--- src/rtl/vga_pkg.sv ---
// ---------------------------------------------------------------------------
// vga_pkg
// Shared constants for the 160x120, 3-bit-colour VGA framebuffer path and the
// state encoding of the plot arbiter.
//   SCREEN_W / SCREEN_H : visible framebuffer size
//   X_W / Y_W / COLOR_W : pixel coordinate and colour widths at the adapter
//   BLACK .. WHITE      : 3-bit RGB colour constants
//   arb_state_t         : arbiter state (IDLE = free arbitration, LOCKED =
//                         grant pinned to one requester)
// ---------------------------------------------------------------------------
package vga_pkg;

    localparam int SCREEN_W = 160;
    localparam int SCREEN_H = 120;
    localparam int X_W      = 8;
    localparam int Y_W      = 7;
    localparam int COLOR_W  = 3;

    localparam logic [COLOR_W-1:0] BLACK   = 3'b000;
    localparam logic [COLOR_W-1:0] BLUE    = 3'b001;
    localparam logic [COLOR_W-1:0] GREEN   = 3'b010;
    localparam logic [COLOR_W-1:0] CYAN    = 3'b011;
    localparam logic [COLOR_W-1:0] RED     = 3'b100;
    localparam logic [COLOR_W-1:0] MAGENTA = 3'b101;
    localparam logic [COLOR_W-1:0] YELLOW  = 3'b110;
    localparam logic [COLOR_W-1:0] WHITE   = 3'b111;

    typedef enum logic {
        IDLE   = 1'b0,
        LOCKED = 1'b1
    } arb_state_t;

endpackage

--- src/rtl/vga_plot_arbiter_if.sv ---
// ---------------------------------------------------------------------------
// vga_plot_arbiter_if
// Bundle of the pixel-producer request bus shared by NUM_REQ drawing FSMs.
//   req_valid [NUM_REQ]        : requester i has a pixel pending
//   req_lock  [NUM_REQ]        : requester i wants to keep the grant
//   req_x     [NUM_REQ*X_W]    : packed x, requester i at [X_W*i +: X_W]
//   req_y     [NUM_REQ*Y_W]    : packed y, requester i at [Y_W*i +: Y_W]
//   req_color [NUM_REQ*COLOR_W]: packed colour
//   req_ready [NUM_REQ]        : one-hot or zero, driven by the arbiter
// Handshake: a pixel moves on a rising clock edge where req_valid[i] and
// req_ready[i] are both high. A requester holds valid and its data stable
// until that edge; ready may depend combinationally on valid.
// Modports: master = requester side, slave = arbiter side.
// ---------------------------------------------------------------------------
interface vga_plot_arbiter_if
    import vga_pkg::*;
#(
    parameter int NUM_REQ = 3
) ();

    logic [NUM_REQ-1:0]         req_valid;
    logic [NUM_REQ-1:0]         req_lock;
    logic [NUM_REQ*X_W-1:0]     req_x;
    logic [NUM_REQ*Y_W-1:0]     req_y;
    logic [NUM_REQ*COLOR_W-1:0] req_color;
    logic [NUM_REQ-1:0]         req_ready;

    modport master (
        output req_valid, req_lock, req_x, req_y, req_color,
        input  req_ready
    );

    modport slave (
        input  req_valid, req_lock, req_x, req_y, req_color,
        output req_ready
    );

endinterface

--- src/rtl/rr_pick.sv ---
// ---------------------------------------------------------------------------
// rr_pick
// Combinational round-robin pick: the first set bit of valid, searching
// ptr, ptr+1, ... with wrap at NUM_REQ (explicit wrap, so NUM_REQ need not
// be a power of two).
//   valid [NUM_REQ] : request vector
//   ptr   [IDX_W]   : highest-priority index this cycle (must be < NUM_REQ)
//   grant [NUM_REQ] : one-hot winner, zero when nothing is valid
//   idx   [IDX_W]   : winner index, 0 when nothing is valid
// ---------------------------------------------------------------------------
module rr_pick #(
    parameter int NUM_REQ = 3,
    localparam int IDX_W  = $clog2(NUM_REQ)
) (
    input  logic [NUM_REQ-1:0] valid,
    input  logic [IDX_W-1:0]   ptr,
    output logic [NUM_REQ-1:0] grant,
    output logic [IDX_W-1:0]   idx
);

    localparam logic [IDX_W:0] N_W = (IDX_W+1)'(NUM_REQ);

    always_comb begin
        logic           found;
        logic [IDX_W:0] cand_w;
        logic [IDX_W-1:0] cand;
        grant  = '0;
        idx    = '0;
        found  = 1'b0;
        cand_w = '0;
        cand   = '0;
        for (int k = 0; k < NUM_REQ; k++) begin
            // One extra bit so ptr+k cannot overflow before the wrap.
            cand_w = {1'b0, ptr} + (IDX_W+1)'(k);
            if (cand_w >= N_W) begin
                cand_w = cand_w - N_W;
            end
            cand = cand_w[IDX_W-1:0];
            if (!found && valid[cand]) begin
                found       = 1'b1;
                grant[cand] = 1'b1;
                idx         = cand;
            end
        end
    end

endmodule

--- src/rtl/vga_plot_arbiter.sv ---
// ---------------------------------------------------------------------------
// vga_plot_arbiter
// Shares the single framebuffer write port between NUM_REQ pixel producers.
// Round-robin arbitration; a requester may lock the grant to write a
// multi-pixel sprite atomically (forced release after LOCK_MAX cycles).
// Off-screen pixels are accepted but not plotted, and counted.
//   clk, reset  : clock, asynchronous active-high reset
//   bus         : request bus (slave side), req_ready combinational
//   x, y, color : registered pixel to the adapter, held while plot=0
//   plot        : registered one-cycle write strobe per on-screen pixel
//   grant_id    : index of the last requester that transferred
//   clip_count  : clipped-pixel count, saturating at 255
//   state       : arbiter FSM state (debug)
//   rr_ptr      : round-robin priority pointer (debug)
// ---------------------------------------------------------------------------
module vga_plot_arbiter
    import vga_pkg::*;
#(
    parameter int NUM_REQ  = 3,
    parameter int WIDTH    = SCREEN_W,
    parameter int HEIGHT   = SCREEN_H,
    parameter int LOCK_MAX = 64,
    localparam int IDX_W   = $clog2(NUM_REQ),
    localparam int CNT_W   = $clog2(LOCK_MAX + 1)
) (
    input  logic               clk,
    input  logic               reset,
    vga_plot_arbiter_if.slave  bus,
    output logic [X_W-1:0]     x,
    output logic [Y_W-1:0]     y,
    output logic [COLOR_W-1:0] color,
    output logic               plot,
    output logic [IDX_W-1:0]   grant_id,
    output logic [7:0]         clip_count,
    output arb_state_t         state,
    output logic [IDX_W-1:0]   rr_ptr
);

    logic [IDX_W-1:0]   owner;
    logic [CNT_W-1:0]   lock_cnt;

    logic [X_W-1:0]     px [NUM_REQ];
    logic [Y_W-1:0]     py [NUM_REQ];
    logic [COLOR_W-1:0] pc [NUM_REQ];

    logic [NUM_REQ-1:0] pick_grant;
    logic [IDX_W-1:0]   pick_idx;
    logic [NUM_REQ-1:0] ready;
    logic [IDX_W-1:0]   sel;
    logic               xfer;
    logic               in_range;
    logic               release_lock;

    function automatic logic [IDX_W-1:0] rr_next(input logic [IDX_W-1:0] i);
        return (i == IDX_W'(NUM_REQ - 1)) ? '0 : i + 1'b1;
    endfunction

    always_comb begin
        for (int i = 0; i < NUM_REQ; i++) begin
            px[i] = bus.req_x[i*X_W +: X_W];
            py[i] = bus.req_y[i*Y_W +: Y_W];
            pc[i] = bus.req_color[i*COLOR_W +: COLOR_W];
        end
    end

    rr_pick #(.NUM_REQ(NUM_REQ)) u_pick (
        .valid (bus.req_valid),
        .ptr   (rr_ptr),
        .grant (pick_grant),
        .idx   (pick_idx)
    );

    // While locked only the owner can be ready, even if it is idle.
    always_comb begin
        ready = '0;
        sel   = pick_idx;
        if (state == LOCKED) begin
            sel        = owner;
            ready[owner] = bus.req_valid[owner];
        end else begin
            ready = pick_grant;
        end
        if (reset) begin
            ready = '0;
        end
    end

    assign bus.req_ready = ready;
    assign xfer          = |(bus.req_valid & ready);
    assign in_range      = ({1'b0, px[sel]} < (X_W+1)'(WIDTH)) &&
                           ({1'b0, py[sel]} < (Y_W+1)'(HEIGHT));
    assign release_lock  = !bus.req_lock[owner] ||
                           (lock_cnt == CNT_W'(LOCK_MAX - 1));

    always_ff @(posedge clk or posedge reset) begin
        if (reset) begin
            x          <= '0;
            y          <= '0;
            color      <= '0;
            plot       <= 1'b0;
            grant_id   <= '0;
            clip_count <= '0;
            rr_ptr     <= '0;
            owner      <= '0;
            lock_cnt   <= '0;
            state      <= IDLE;
        end else begin
            plot <= 1'b0;
            if (xfer) begin
                grant_id <= sel;
                if (in_range) begin
                    x     <= px[sel];
                    y     <= py[sel];
                    color <= pc[sel];
                    plot  <= 1'b1;
                end else if (clip_count != 8'hFF) begin
                    clip_count <= clip_count + 8'd1;
                end
            end

            case (state)
                IDLE: begin
                    if (xfer) begin
                        if (bus.req_lock[sel]) begin
                            state    <= LOCKED;
                            owner    <= sel;
                            lock_cnt <= '0;
                        end else begin
                            rr_ptr <= rr_next(sel);
                        end
                    end
                end
                LOCKED: begin
                    lock_cnt <= lock_cnt + 1'b1;
                    // The owner's transfer this cycle completes; the others
                    // compete again only from the next cycle.
                    if (release_lock) begin
                        state  <= IDLE;
                        rr_ptr <= rr_next(owner);
                    end
                end
                default: state <= IDLE;
            endcase
        end
    end

endmodule

--- src/flat_wrapper.sv ---
// flat-port wrapper written by rule: the top's interface ports become plain ports
module vga_plot_arbiter_flat import vga_pkg::*;
#(
    parameter int NUM_REQ  = 3,
    parameter int WIDTH    = SCREEN_W,
    parameter int HEIGHT   = SCREEN_H,
    parameter int LOCK_MAX = 64,
    localparam int IDX_W   = $clog2(NUM_REQ),
    localparam int CNT_W   = $clog2(LOCK_MAX + 1)
)
  (clk, reset, x, y, color, plot, grant_id, clip_count, state, rr_ptr, bus_req_valid, bus_req_lock, bus_req_x, bus_req_y, bus_req_color, bus_req_ready);
  vga_plot_arbiter_if #(.NUM_REQ(NUM_REQ)) bus_i ();
  input  logic clk;
  input  logic reset;
  output logic [X_W-1:0] x;
  output logic [Y_W-1:0] y;
  output logic [COLOR_W-1:0] color;
  output logic plot;
  output logic [IDX_W-1:0] grant_id;
  output logic [7:0] clip_count;
  output arb_state_t state;
  output logic [IDX_W-1:0] rr_ptr;
  input wire logic [$bits(bus_i.req_valid)-1:0] bus_req_valid;
  input wire logic [$bits(bus_i.req_lock)-1:0] bus_req_lock;
  input wire logic [$bits(bus_i.req_x)-1:0] bus_req_x;
  input wire logic [$bits(bus_i.req_y)-1:0] bus_req_y;
  input wire logic [$bits(bus_i.req_color)-1:0] bus_req_color;
  output wire logic [$bits(bus_i.req_ready)-1:0] bus_req_ready;
  assign bus_i.req_valid = bus_req_valid;
  assign bus_i.req_lock = bus_req_lock;
  assign bus_i.req_x = bus_req_x;
  assign bus_i.req_y = bus_req_y;
  assign bus_i.req_color = bus_req_color;
  assign bus_req_ready = bus_i.req_ready;
  vga_plot_arbiter #(.NUM_REQ(NUM_REQ), .WIDTH(WIDTH), .HEIGHT(HEIGHT), .LOCK_MAX(LOCK_MAX)) u_core (.clk(clk), .reset(reset), .bus(bus_i), .x(x), .y(y), .color(color), .plot(plot), .grant_id(grant_id), .clip_count(clip_count), .state(state), .rr_ptr(rr_ptr));
endmodule
--- config.mk ---
export PLATFORM = asap7
export DESIGN_NAME = vga_plot_arbiter_flat
export DESIGN_NICKNAME = d
export VERILOG_FILES = /design/src/rtl/vga_pkg.sv /design/src/rtl/vga_plot_arbiter_if.sv /design/src/rtl/rr_pick.sv /design/src/rtl/vga_plot_arbiter.sv /design/src/flat_wrapper.sv
export SDC_FILE = /design/constraint.sdc
export NUM_CORES = 1
export LEC_CHECK = 0
export BUFFER_PORTS_ARGS = -buffer_cell BUFx2_ASAP7_75t_R
export CAP_MARGIN = 20
export CELL_PAD_IN_SITES_DETAIL_PLACEMENT = 1
export CELL_PAD_IN_SITES_GLOBAL_PLACEMENT = 2
export CORE_MARGIN = 1
export CORE_UTILIZATION = 32
export CORNER = BC
export DETAILED_ROUTE_END_ITERATION = 10
export PLACE_DENSITY_LB_ADDON = 0.05
export SYNTH_ARGS = -nofsm -noshare
export SYNTH_HDL_FRONTEND = slang
export SYNTH_SLANG_ARGS = --single-unit
--- constraint.sdc ---
# times in ps, capacitances in fF
create_clock -name clk -period 540 [get_ports clk]
set_clock_uncertainty 5 [all_clocks]
set_input_delay 162 -clock clk [delete_from_list [all_inputs] [get_ports clk]]
set_output_delay 162 -clock clk [all_outputs]
set_load 0.5 [all_outputs]
==> run_results.csv, run 1 <==
group,metric,value,unit
timing,max_freq,2.16,GHz
worst_setup_path,path_max_fanout,8,
layout,fin_area,49.0,µm²
worst_setup_path,r2r_cells,9,
layout,nFillCells,817,
synth,synthAdderAreaFrac,0,
synth,yosysMostFrequentCell,"INVx1",
global_route,grt_pass1_vias,3012,
clock_network,clk_pin_slew,18,ps
clock_network,cts_setup_buffers,0,
floorplanning,initial_core_util,0.332,
run_status,status,"finished, final reports clean",
synth,synth_ff_type,"DFFASRHQNx1",
place,place_area,47.9,µm²
detailed_routing,vias_per_cell,6.23,
global_route,grt_max_degree,35,
clock_network,numCtsBuffers,5,
clock_network,cts-root-buf,"BUFx4",
synth,synth_xor_area_frac,0.0425,
detailed_routing,wl_per_cell,1.99,µm
worst_setup_path,startpoint,"bus_req_valid[2]",
place,port_buffers,96,
detailed_routing,firstDrtPassIters,5,
hold_path,min_to,"u_core.lock_cnt[3]",
timing,relSlewSlack,0.611,
worst_setup_path,r2r-end,"u_core.color[2]",
power_and_ir_drop,peakVddDrop,5.17,mV
floorplanning,dieHeight,12.9,µm
place,gp_congestion,0.530,
worst_setup_path,start_kind,"input port",
detailed_routing,ant_nets,0,
clock_network,cts_tree,"done",
hold_path,hp-start,"u_core.lock_cnt[3]",
power_and_ir_drop,p_sw_frac,0.373,
worst_setup_path,cp.required,373,ps
clock_network,insertion_delay,43,ps
timing,slew_viol_final,0,
power_and_ir_drop,internal-power,479,µW
layout,post-route-util,0.431,
worst_setup_path,path_cells,"BUFx2, AND2x2, AO21x1, OAI21x1, AND4x1, BUFx2",
layout,finalNetCount,476,
floorplanning,io_pins,97,
worst_setup_path,rrSetupSlack,134,ps
power_and_ir_drop,p_leak,0.0243,µW
hold_path,min_path_cells,1,
synth,synth_cell_types,30,
hold_path,hold_class,"reg2reg",
synth,synthSimpleGateAreaFrac,0.200,
floorplanning,dieWidth,12.9,µm
power_and_ir_drop,power_switching,285,µW
synth,synth_area,37.7,µm²
synth,synth_top_area_share,0.412,
power_and_ir_drop,clkPwrFrac,0.117,
timing,tightest_slew,124,ps
worst_setup_path,r2r-start,"u_core.state",
synth,synth_comb_area_leader,"compound AO/OA/AOI/OAI gates",
timing,setup_viol,0,
worst_setup_path,arrival,297,ps
clock_network,cts_resized,0,
worst_setup_path,endpoint_kind,"output port",
run,drv_cap,0,
clock_network,postCtsHoldBufs,0,
synth,syn-instance-count,281,
synth,seq_area_frac_synth,0.412,
worst_setup_path,critical_path.slowest_cell,"AND4x1",
global_route,gr-usage-all-layers,0.0717,
synth,ys_top_cells_by_count,"INVx1, DFFASRHQNx1, AO21x1",
worst_setup_path,cpPeakStageDelay,37,ps
worst_setup_path,critical_path_class,"in2out",
synth,synthArstFlopShare,1.00,
synth,yosys-top-cells-area,"DFFASRHQNx1, OA21x2, AO221x1",
synth,synth_area_leader_cell,"DFFASRHQNx1",
clock_network,cts_max_level,2,
power_and_ir_drop,seqPwrFrac,0.303,
floorplanning,die-area,165,µm²
synth,synth-seq-cells,41,
timing,hold_viol_final,0,
layout,drive_gt1_frac,0.443,
detailed_routing,drt_wl_total,982,µm
worst_setup_path,path_common_cell,"BUFx2",
global_route,grt.overflow.total,0,
place,hpwl,770,µm
synth,yosys_warnings,1,
floorplanning,rows,39,
synth,syn_avg_cell_area,0.134,µm²
power_and_ir_drop,combPwrFrac,0.580,
detailed_routing,drc_errors,0,
timing,fin_crit_sh,0.858,
timing,fin_crit,464,ps
clock_network,cts_buffer_depth,2,
detailed_routing,vias,3071,
layout,diodes,0,
timing,final.setup.tns,0,ps
global_route,grt_pass1_wl,1.48,mm
power_and_ir_drop,p_per_area,15600,nW/µm²
timing,rsz0062_at_grt,"false",
floorplanning,core,114,µm²
layout,syn2layout_area_growth,29.7,%
synth,synth_compound_area_frac,0.257,
detailed_routing,drt-initial-drc-count,86,
clock_network,numClockSinks,41,
[routing by layer]
| metal | global-route usage | up-vias | routed length [µm] |
|---|---|---|---|
| M3 | 0.138 | 157 | 450 |
| M2 | 0.154 | 1646 | 374 |
| M4 | 0.0230 | 79 | 75 |
| M7 | 0 | - | 0 |
| M6 | 0 | 0 | 0 |
| M1 | - | 1183 | - |
| M5 | 0.0387 | 6 | 81 |
[power groups by stage]
| stage | logic [µW] | registers [µW] | clock network [µW] |
|---|---|---|---|
| CTS | 449 | 233 | 91.3 |
| global route | 468 | 236 | 95.2 |
| floorplan | 373 | 224 | 0 |
| global placement | 444 | 236 | 0 |
| detailed placement | 448 | 236 | 0 |
| finish | 443 | 232 | 89.1 |
[critical path: cells and delay by family]
kind	cells	cell delay, ps
AO/OA/AOI/OAI	2	47
AND/OR/NAND/NOR	2	53
buffers and inverters	2	33
[layout by cell type, fill, tap and decap left out]
cell         netlist  routed
OAI22x1            3       3
XOR2x2             1       1
AO221x1           17      17
DFFASRHQNx1       41      41
AND5x1             2       2
NOR3x1             1       1
BUFx12             0       1
BUFx4              0       5
BUFx2              8      96
OR4x1              4       4
AND2x2            23      23
XNOR2x2            9       9
OA211x2            3       3
AND3x1            17      17
AO21x1            26      26
BUFx8              0       2
OR3x2              1       1
OA21x2            25      25
INVx2              3       3
OAI21x1            5       5
NAND2x1           11      11
NOR2x1             5       5
AND4x1             5       5
BUFx3              2       3
OR2x2              9       9
TIEHIx1            1      41
OA31x2             3       3
OR3x1              5       5
AO22x1             2       2
AOI21x1            1       1
INVx1             45      45
[logic make-up after synthesis]
logic type	count (synthesis)
buffers and inverters	61
AND/OR/NAND/NOR	83
XOR/XNOR	10
AO/OA/AOI/OAI	85
flip-flops	41
other	1
[per-stage QoR]
stage,hold slack (ps),setup slack (ps),power [µW],std cells
detailed placement,37.5,65.6,684,485
finish,38.1,76.5,764,493
global placement,37.9,75.5,680,485
global route,39.2,72.4,799,493
CTS,38.2,76.6,773,493
floorplan,35.9,54.8,596,321
[registers in the layout (all words and copies together) (netlist names)]
register / flops
u_core.clip_count: 8
u_core.x: 8
u_core.lock_cnt: 7
u_core.y: 7
u_core.color: 3
u_core.grant_id: 2
u_core.owner: 2
u_core.rr_ptr: 2
u_core.plot: 1
u_core.state: 1
[worst max-delay path by stage]
stage / to / slack (ps) / cells after the start
global placement: u_core.x[3] / 76 / 10
global route: bus_req_ready[1] / 72 / 6
CTS: bus_req_ready[1] / 77 / 6
detailed placement: u_core.color[2] / 66 / 10
floorplan: bus_req_ready[2] / 55 / 4
finish: bus_req_ready[1] / 76 / 6
[layout make-up]
| class | instances | area, µm² | share of cell area |
|---|---|---|---|
| multi-input cells | 178 | 18.9 | 0.385 |
| flip-flops and latches | 41 | 15.5 | 0.317 |
| tie cells | 41 | 1.79 | 0.0366 |
| clock buffers | 8 | 1.09 | 0.0223 |
| repair buffers | 99 | 7.26 | 0.148 |
| inverters | 48 | 2.14 | 0.0438 |
| well taps | 78 | 2.27 | 0.0465 |
(Power assumes the default switching activity.)
==> run 2, diff against run 1 <==
--- a/config.mk
+++ b/config.mk
@@ -13,7 +13,7 @@
 export CORE_UTILIZATION = 32
 export CORNER = BC
 export DETAILED_ROUTE_END_ITERATION = 10
-export PLACE_DENSITY_LB_ADDON = 0.05
+export PLACE_DENSITY = 0.78
 export SYNTH_ARGS = -nofsm -noshare
 export SYNTH_HDL_FRONTEND = slang
 export SYNTH_SLANG_ARGS = --single-unit
==> run_results.csv, run 2 (synthesized netlist as in run 1, its figures left out) <==
group,metric,value,unit
run_status,status,"finished, final reports clean",
timing,slew_viol_final,0,
detailed_routing,vias_per_cell,6.28,
timing,final.setup.tns,0,ps
worst_setup_path,critical_path_class,"in2out",
layout,largestRegisters,"u_core.clip_count: 8 flops, u_core.x: 8 flops",
worst_setup_path,startpoint,"bus_req_valid[2]",
timing,hold_slack,37.8,ps
timing,hold_viol_final,0,
clock_network,cts_setup_buffers,0,
clock_network,cts_max_level,2,
layout,finalNetCount,476,
worst_setup_path,cp.required,373,ps
worst_setup_path,path_max_fanout,10,
layout,drive_gt1_frac,0.443,
worst_setup_path,endpoint_kind,"output port",
worst_setup_path,critical_path.slowest_cell,"AND4x1",
power_and_ir_drop,p_per_area,15400,nW/µm²
worst_setup_path,start_kind,"input port",
global_route,grt-busiest-layer,"M2",
clock_network,postCtsHoldBufs,0,
floorplanning,die-area,165,µm²
layout,final_common_cell,"BUFx2",
global_route,grt_pass1_vias,2982,
timing,fin_ws,75.2,ps
detailed_routing,drt_wl_total,984,µm
hold_path,hold_class,"reg2reg",
global_route,use_m2,0.159,
floorplanning,dieWidth,12.9,µm
detailed_routing,vias,3096,
place,gp_congestion,0.539,
global_route,m4_usage,0.0208,
floorplanning,initial_core_util,0.332,
layout,final_cell_mix,"BUFx2, INVx1, DFFASRHQNx1, TIEHIx1, AO21x1",
place,hpwl,770,µm
place,place_area,47.9,µm²
worst_setup_path,r2r-start,"u_core.state",
layout,diodes,0,
timing,fin_crit_sh,0.861,
power_and_ir_drop,peakVddDrop,4.50,mV
clock_network,insertion_delay,43,ps
worst_setup_path,cp_num_cells,6,
timing,rsz0062_at_grt,"false",
worst_setup_path,r2r_cells,9,
worst_setup_path,path_cells,"BUFx2, AND2x2, AO21x1, OAI21x1, AND4x1, BUFx2",
clock_network,cts-root-buf,"BUFx4",
place,port_buffers,96,
power_and_ir_drop,finalPower,751,µW
timing,max_freq,2.15,GHz
place,dp_slack,67.2,ps
layout,fin_area,48.7,µm²
floorplanning,dieHeight,12.9,µm
detailed_routing,drt-initial-drc-count,77,
floorplanning,rows,39,
global_route,grt_pass1_wl,1.50,mm
global_route,grtUsagem3,0.139,
power_and_ir_drop,p_leak,0.0240,µW
detailed_routing,drc_errors,0,
detailed_routing,ant_nets,0,
worst_setup_path,r2r-end,"u_core.color[0]",
timing,setup_viol,0,
layout,syn2layout_area_growth,29.0,%
worst_setup_path,arrival,298,ps
global_route,grt_max_degree,40,
detailed_routing,wl_per_cell,2.00,µm
clock_network,clk_pin_slew,20,ps
floorplanning,core,114,µm²
timing,tightest_slew,127,ps
worst_setup_path,rrSetupSlack,143,ps
clock_network,numCtsBuffers,5,
worst_setup_path,cpPeakStageDelay,37,ps
worst_setup_path,endpoint,"bus_req_ready[1]",
worst_setup_path,crit_buf_inv,2,
global_route,gr-usage-all-layers,0.0716,
clock_network,numClockSinks,41,
worst_setup_path,path_common_cell,"BUFx2",
global_route,grt.overflow.total,0,
timing,relSlewSlack,0.604,
run,drv_cap,0,
clock_network,cts_resized,0,
clock_network,cts_buffer_depth,2,
hold_path,min_path_cells,1,
timing,fin_crit,465,ps
floorplanning,io_pins,97,
clock_network,cts_tree,"done",
detailed_routing,firstDrtPassIters,4,
worst_setup_path,cp_top_family,"simple AND/OR/NAND/NOR gates",
==> run 2: cell types whose count changed in the layout (fill, tap and decap cells not counted) <==
cell    change
BUFx12      -1
BUFx8       -1
INVx3       +1
INVx4       +1
==> run 2: worst reg2reg max path, stage delays in order, from the launching register on <==
cell	delay, ps
DFFASRHQNx1	89
NAND2x1	47
OA31x2	26
OA31x2	23
NOR2x1	33
AO221x1	36
OA21x2	19
OR3x2	47
INVx2	35
OA21x2	25
==> run 2: how the worst min path moves through the flow <==
stage | start | end | slack [ps]
2_1_floorplan | u_core.lock_cnt[3] | u_core.lock_cnt[3] | 36
3_3_place_gp | u_core.lock_cnt[3] | u_core.lock_cnt[3] | 38
3_5_place_dp | u_core.lock_cnt[3] | u_core.lock_cnt[3] | 38
4_1_cts | u_core.lock_cnt[3] | u_core.lock_cnt[3] | 38
5_1_grt | u_core.lock_cnt[3] | u_core.lock_cnt[3] | 39
6_report | u_core.lock_cnt[3] | u_core.lock_cnt[3] | 38
==> run 2: layout make-up <==
cell class,instances,area (µm²)
multi-input cells,178,18.9
repair buffers,99,7.26
clock inverters,2,0.160
tie cells,41,1.79
clock buffers,6,0.685
fillers,789,65.0
flip-flops and latches,41,15.5
well taps,78,2.27
inverters,48,2.14
==> run 2: routing by layer <==
layer,vias to the layer above,part of all wire,wire (µm)
M7,-,0,0
M6,0,0,0
M5,0,0.073,72
M4,68,0.072,71
M3,143,0.46,456
M2,1702,0.39,383
M1,1183,-,-
==> run 2: per-stage QoR <==
| step | cells | util |
|---|---|---|
| 3_3_place_gp | 485 | 0.421 |
| 3_5_place_dp | 485 | 0.421 |
| 6_report | 493 | 0.428 |
| 5_1_grt | 493 | 0.428 |
| 4_1_cts | 493 | 0.428 |
| 2_1_floorplan | 321 | - |
==> run 2: where the power goes <==
part	switching (µW)	total [µW]	internal, µW	leakage [µW]
Sequential	42.4	232	190	0.00477
Clock	41.7	74.5	32.8	0.000647
Combinational	206	444	238	0.0186
Total	290	751	461	0.0240
==> run 3, diff against run 2 <==
--- a/config.mk
+++ b/config.mk
@@ -5,14 +5,14 @@
 export SDC_FILE = /design/constraint.sdc
 export NUM_CORES = 1
 export LEC_CHECK = 0
-export BUFFER_PORTS_ARGS = -buffer_cell BUFx2_ASAP7_75t_R
 export CAP_MARGIN = 20
-export CELL_PAD_IN_SITES_DETAIL_PLACEMENT = 1
-export CELL_PAD_IN_SITES_GLOBAL_PLACEMENT = 2
+export CELL_PAD_IN_SITES_DETAIL_PLACEMENT = 0
+export CELL_PAD_IN_SITES_GLOBAL_PLACEMENT = 1
 export CORE_MARGIN = 1
-export CORE_UTILIZATION = 32
+export CORE_UTILIZATION = 48
 export CORNER = BC
 export DETAILED_ROUTE_END_ITERATION = 10
+export DONT_BUFFER_PORTS = 1
 export PLACE_DENSITY = 0.78
 export SYNTH_ARGS = -nofsm -noshare
 export SYNTH_HDL_FRONTEND = slang
==> run_results.csv, run 3 (synthesized netlist as in run 1, its figures left out) <==
group,metric,value,unit
layout,syn2layout_area_growth,8.81,%
power_and_ir_drop,seqPwrFrac,0.344,
place,port_buffers,0,
power_and_ir_drop,peakVddDrop,3.03,mV
layout,fin_area,41.1,µm²
hold_path,hp-start,"u_core.lock_cnt[3]",
timing,fin_crit,437,ps
worst_setup_path,cp.required,561,ps
layout,final_cell_mix,"INVx1, DFFASRHQNx1, TIEHIx1",
global_route,grt_pass1_wl,1.24,mm
run,drv_cap,0,
timing,relSlewSlack,0.619,
worst_setup_path,start_kind,"input port",
detailed_routing,drt-initial-drc-count,92,
power_and_ir_drop,internal-power,405,µW
global_route,grt.overflow.total,0,
worst_setup_path,path_cells,"NAND2x1, OA31x2, OA31x2, NOR2x1, AO221x1, OA21x2, OR3x2, INVx2, OA21x2",
clock_network,postCtsHoldBufs,0,
power_and_ir_drop,p_leak,0.0194,µW
clock_network,cts_setup_buffers,0,
floorplanning,core,76.0,µm²
detailed_routing,firstDrtPassIters,4,
timing,slew_viol_final,0,
clock_network,cts-root-buf,"BUFx2",
timing,final.setup.tns,0,ps
layout,diodes,0,
layout,post-route-util,0.540,
layout,finalNetCount,379,
power_and_ir_drop,p_sw_frac,0.397,
clock_network,clk_pin_slew,30,ps
floorplanning,dieHeight,10.9,µm
timing,setup_viol,0,
worst_setup_path,arrival,459,ps
floorplanning,io_pins,97,
run_status,status,"finished, final reports clean",
clock_network,cts_buffer_depth,2,
power_and_ir_drop,clkPwrFrac,0.093,
floorplanning,dieWidth,10.9,µm
worst_setup_path,endpoint_kind,"register",
global_route,gr-usage-all-layers,0.0819,
layout,final_common_cell,"INVx1",
detailed_routing,drc_errors,0,
place,gp_congestion,0.540,
clock_network,numCtsBuffers,5,
timing,max_freq,2.29,GHz
clock_network,numClockSinks,41,
hold_path,min_path_cells,1,
detailed_routing,vias,2693,
place,hpwl,631,µm
clock_network,cts_max_level,2,
floorplanning,rows,32,
layout,drive_gt1_frac,0.274,
worst_setup_path,critical_path.slowest_cell,"NOR2x1",
worst_setup_path,path_max_fanout,27,
layout,largestRegisters,"u_core.clip_count: 8 flops, u_core.x: 8 flops",
floorplanning,initial_core_util,0.496,
clock_network,cts_resized,0,
detailed_routing,drt_wl_total,797,µm
detailed_routing,wl_per_cell,2.09,µm
hold_path,hold_class,"reg2reg",
power_and_ir_drop,p_per_area,16400,nW/µm²
timing,fin_crit_sh,0.810,
worst_setup_path,r2r_cells,9,
clock_network,cts_tree,"done",
global_route,grt_max_degree,33,
timing,rsz0062_at_grt,"false",
worst_setup_path,r2r-start,"u_core.state",
place,place_area,40.4,µm²
floorplanning,die-area,118,µm²
detailed_routing,vias_per_cell,7.05,
worst_setup_path,startpoint,"bus_req_valid[2]",
layout,nFillCells,434,
timing,hold_viol_final,0,
power_and_ir_drop,power_switching,266,µW
detailed_routing,ant_nets,0,
worst_setup_path,critical_path_class,"in2reg",
timing,tightest_slew,122,ps
global_route,grt_pass1_vias,2497,
worst_setup_path,cpPeakStageDelay,50,ps
power_and_ir_drop,combPwrFrac,0.564,
clock_network,insertion_delay,41,ps
[run 3: area by class of cell]
class                   count  area [µm²]  share of cell area
inverters                  48        2.14              0.0522
well taps                  64        1.87              0.0454
flip-flops and latches     41        15.5               0.378
clock inverters             2       0.160             0.00390
multi-input cells         178        18.9               0.459
clock buffers               6       0.539              0.0131
repair buffers              2       0.175             0.00426
tie cells                  41        1.79              0.0437
[run 3: power by group through the flow]
stage                     Combinational, µW  Sequential, µW  Clock, µW
after CTS                               381             231       63.3
after global routing                    399             235       66.7
after floorplan                         373             224          0
final                                   379             231       62.2
after global placement                  378             235          0
after detailed placement                379             235          0
[run 3: worst paths after layout]
path,end,slack [ps]
min in group asynchronous,u_core.y[0],117
min reg2reg,u_core.lock_cnt[3],38
max in group asynchronous,u_core.x[6],341
min,u_core.lock_cnt[3],38
max reg2reg,u_core.y[2],105
max,u_core.y[2],103
[run 3: critical path: cells and delay by family]
| family | cells | cell delay [ps] |
|---|---|---|
| compound gates | 5 | 147 |
| buf+inv | 1 | 33 |
| simple gates | 3 | 108 |
[run 3: layer usage]
| metal | global-route usage | routed length, µm | vias to the layer above |
|---|---|---|---|
| M7 | 0 | 0 | - |
| M6 | 0 | 0 | 0 |
| M5 | 0.0476 | 84 | 0 |
| M4 | 0.0298 | 74 | 78 |
| M3 | 0.156 | 364 | 196 |
| M2 | 0.170 | 274 | 1430 |
| M1 | - | - | 989 |
[run 3: stage by stage]
step / hold WS [ps] / cells / power (µW) / setup slack (ps)
2_1_floorplan: 35.9 / 321 / 596 / 54.8
3_3_place_gp: 37.7 / 374 / 613 / 69.3
3_5_place_dp: 37.9 / 374 / 614 / 64.9
4_1_cts: 38.5 / 382 / 675 / 107
5_1_grt: 40.5 / 382 / 700 / 88.2
6_report: 38.2 / 382 / 672 / 103
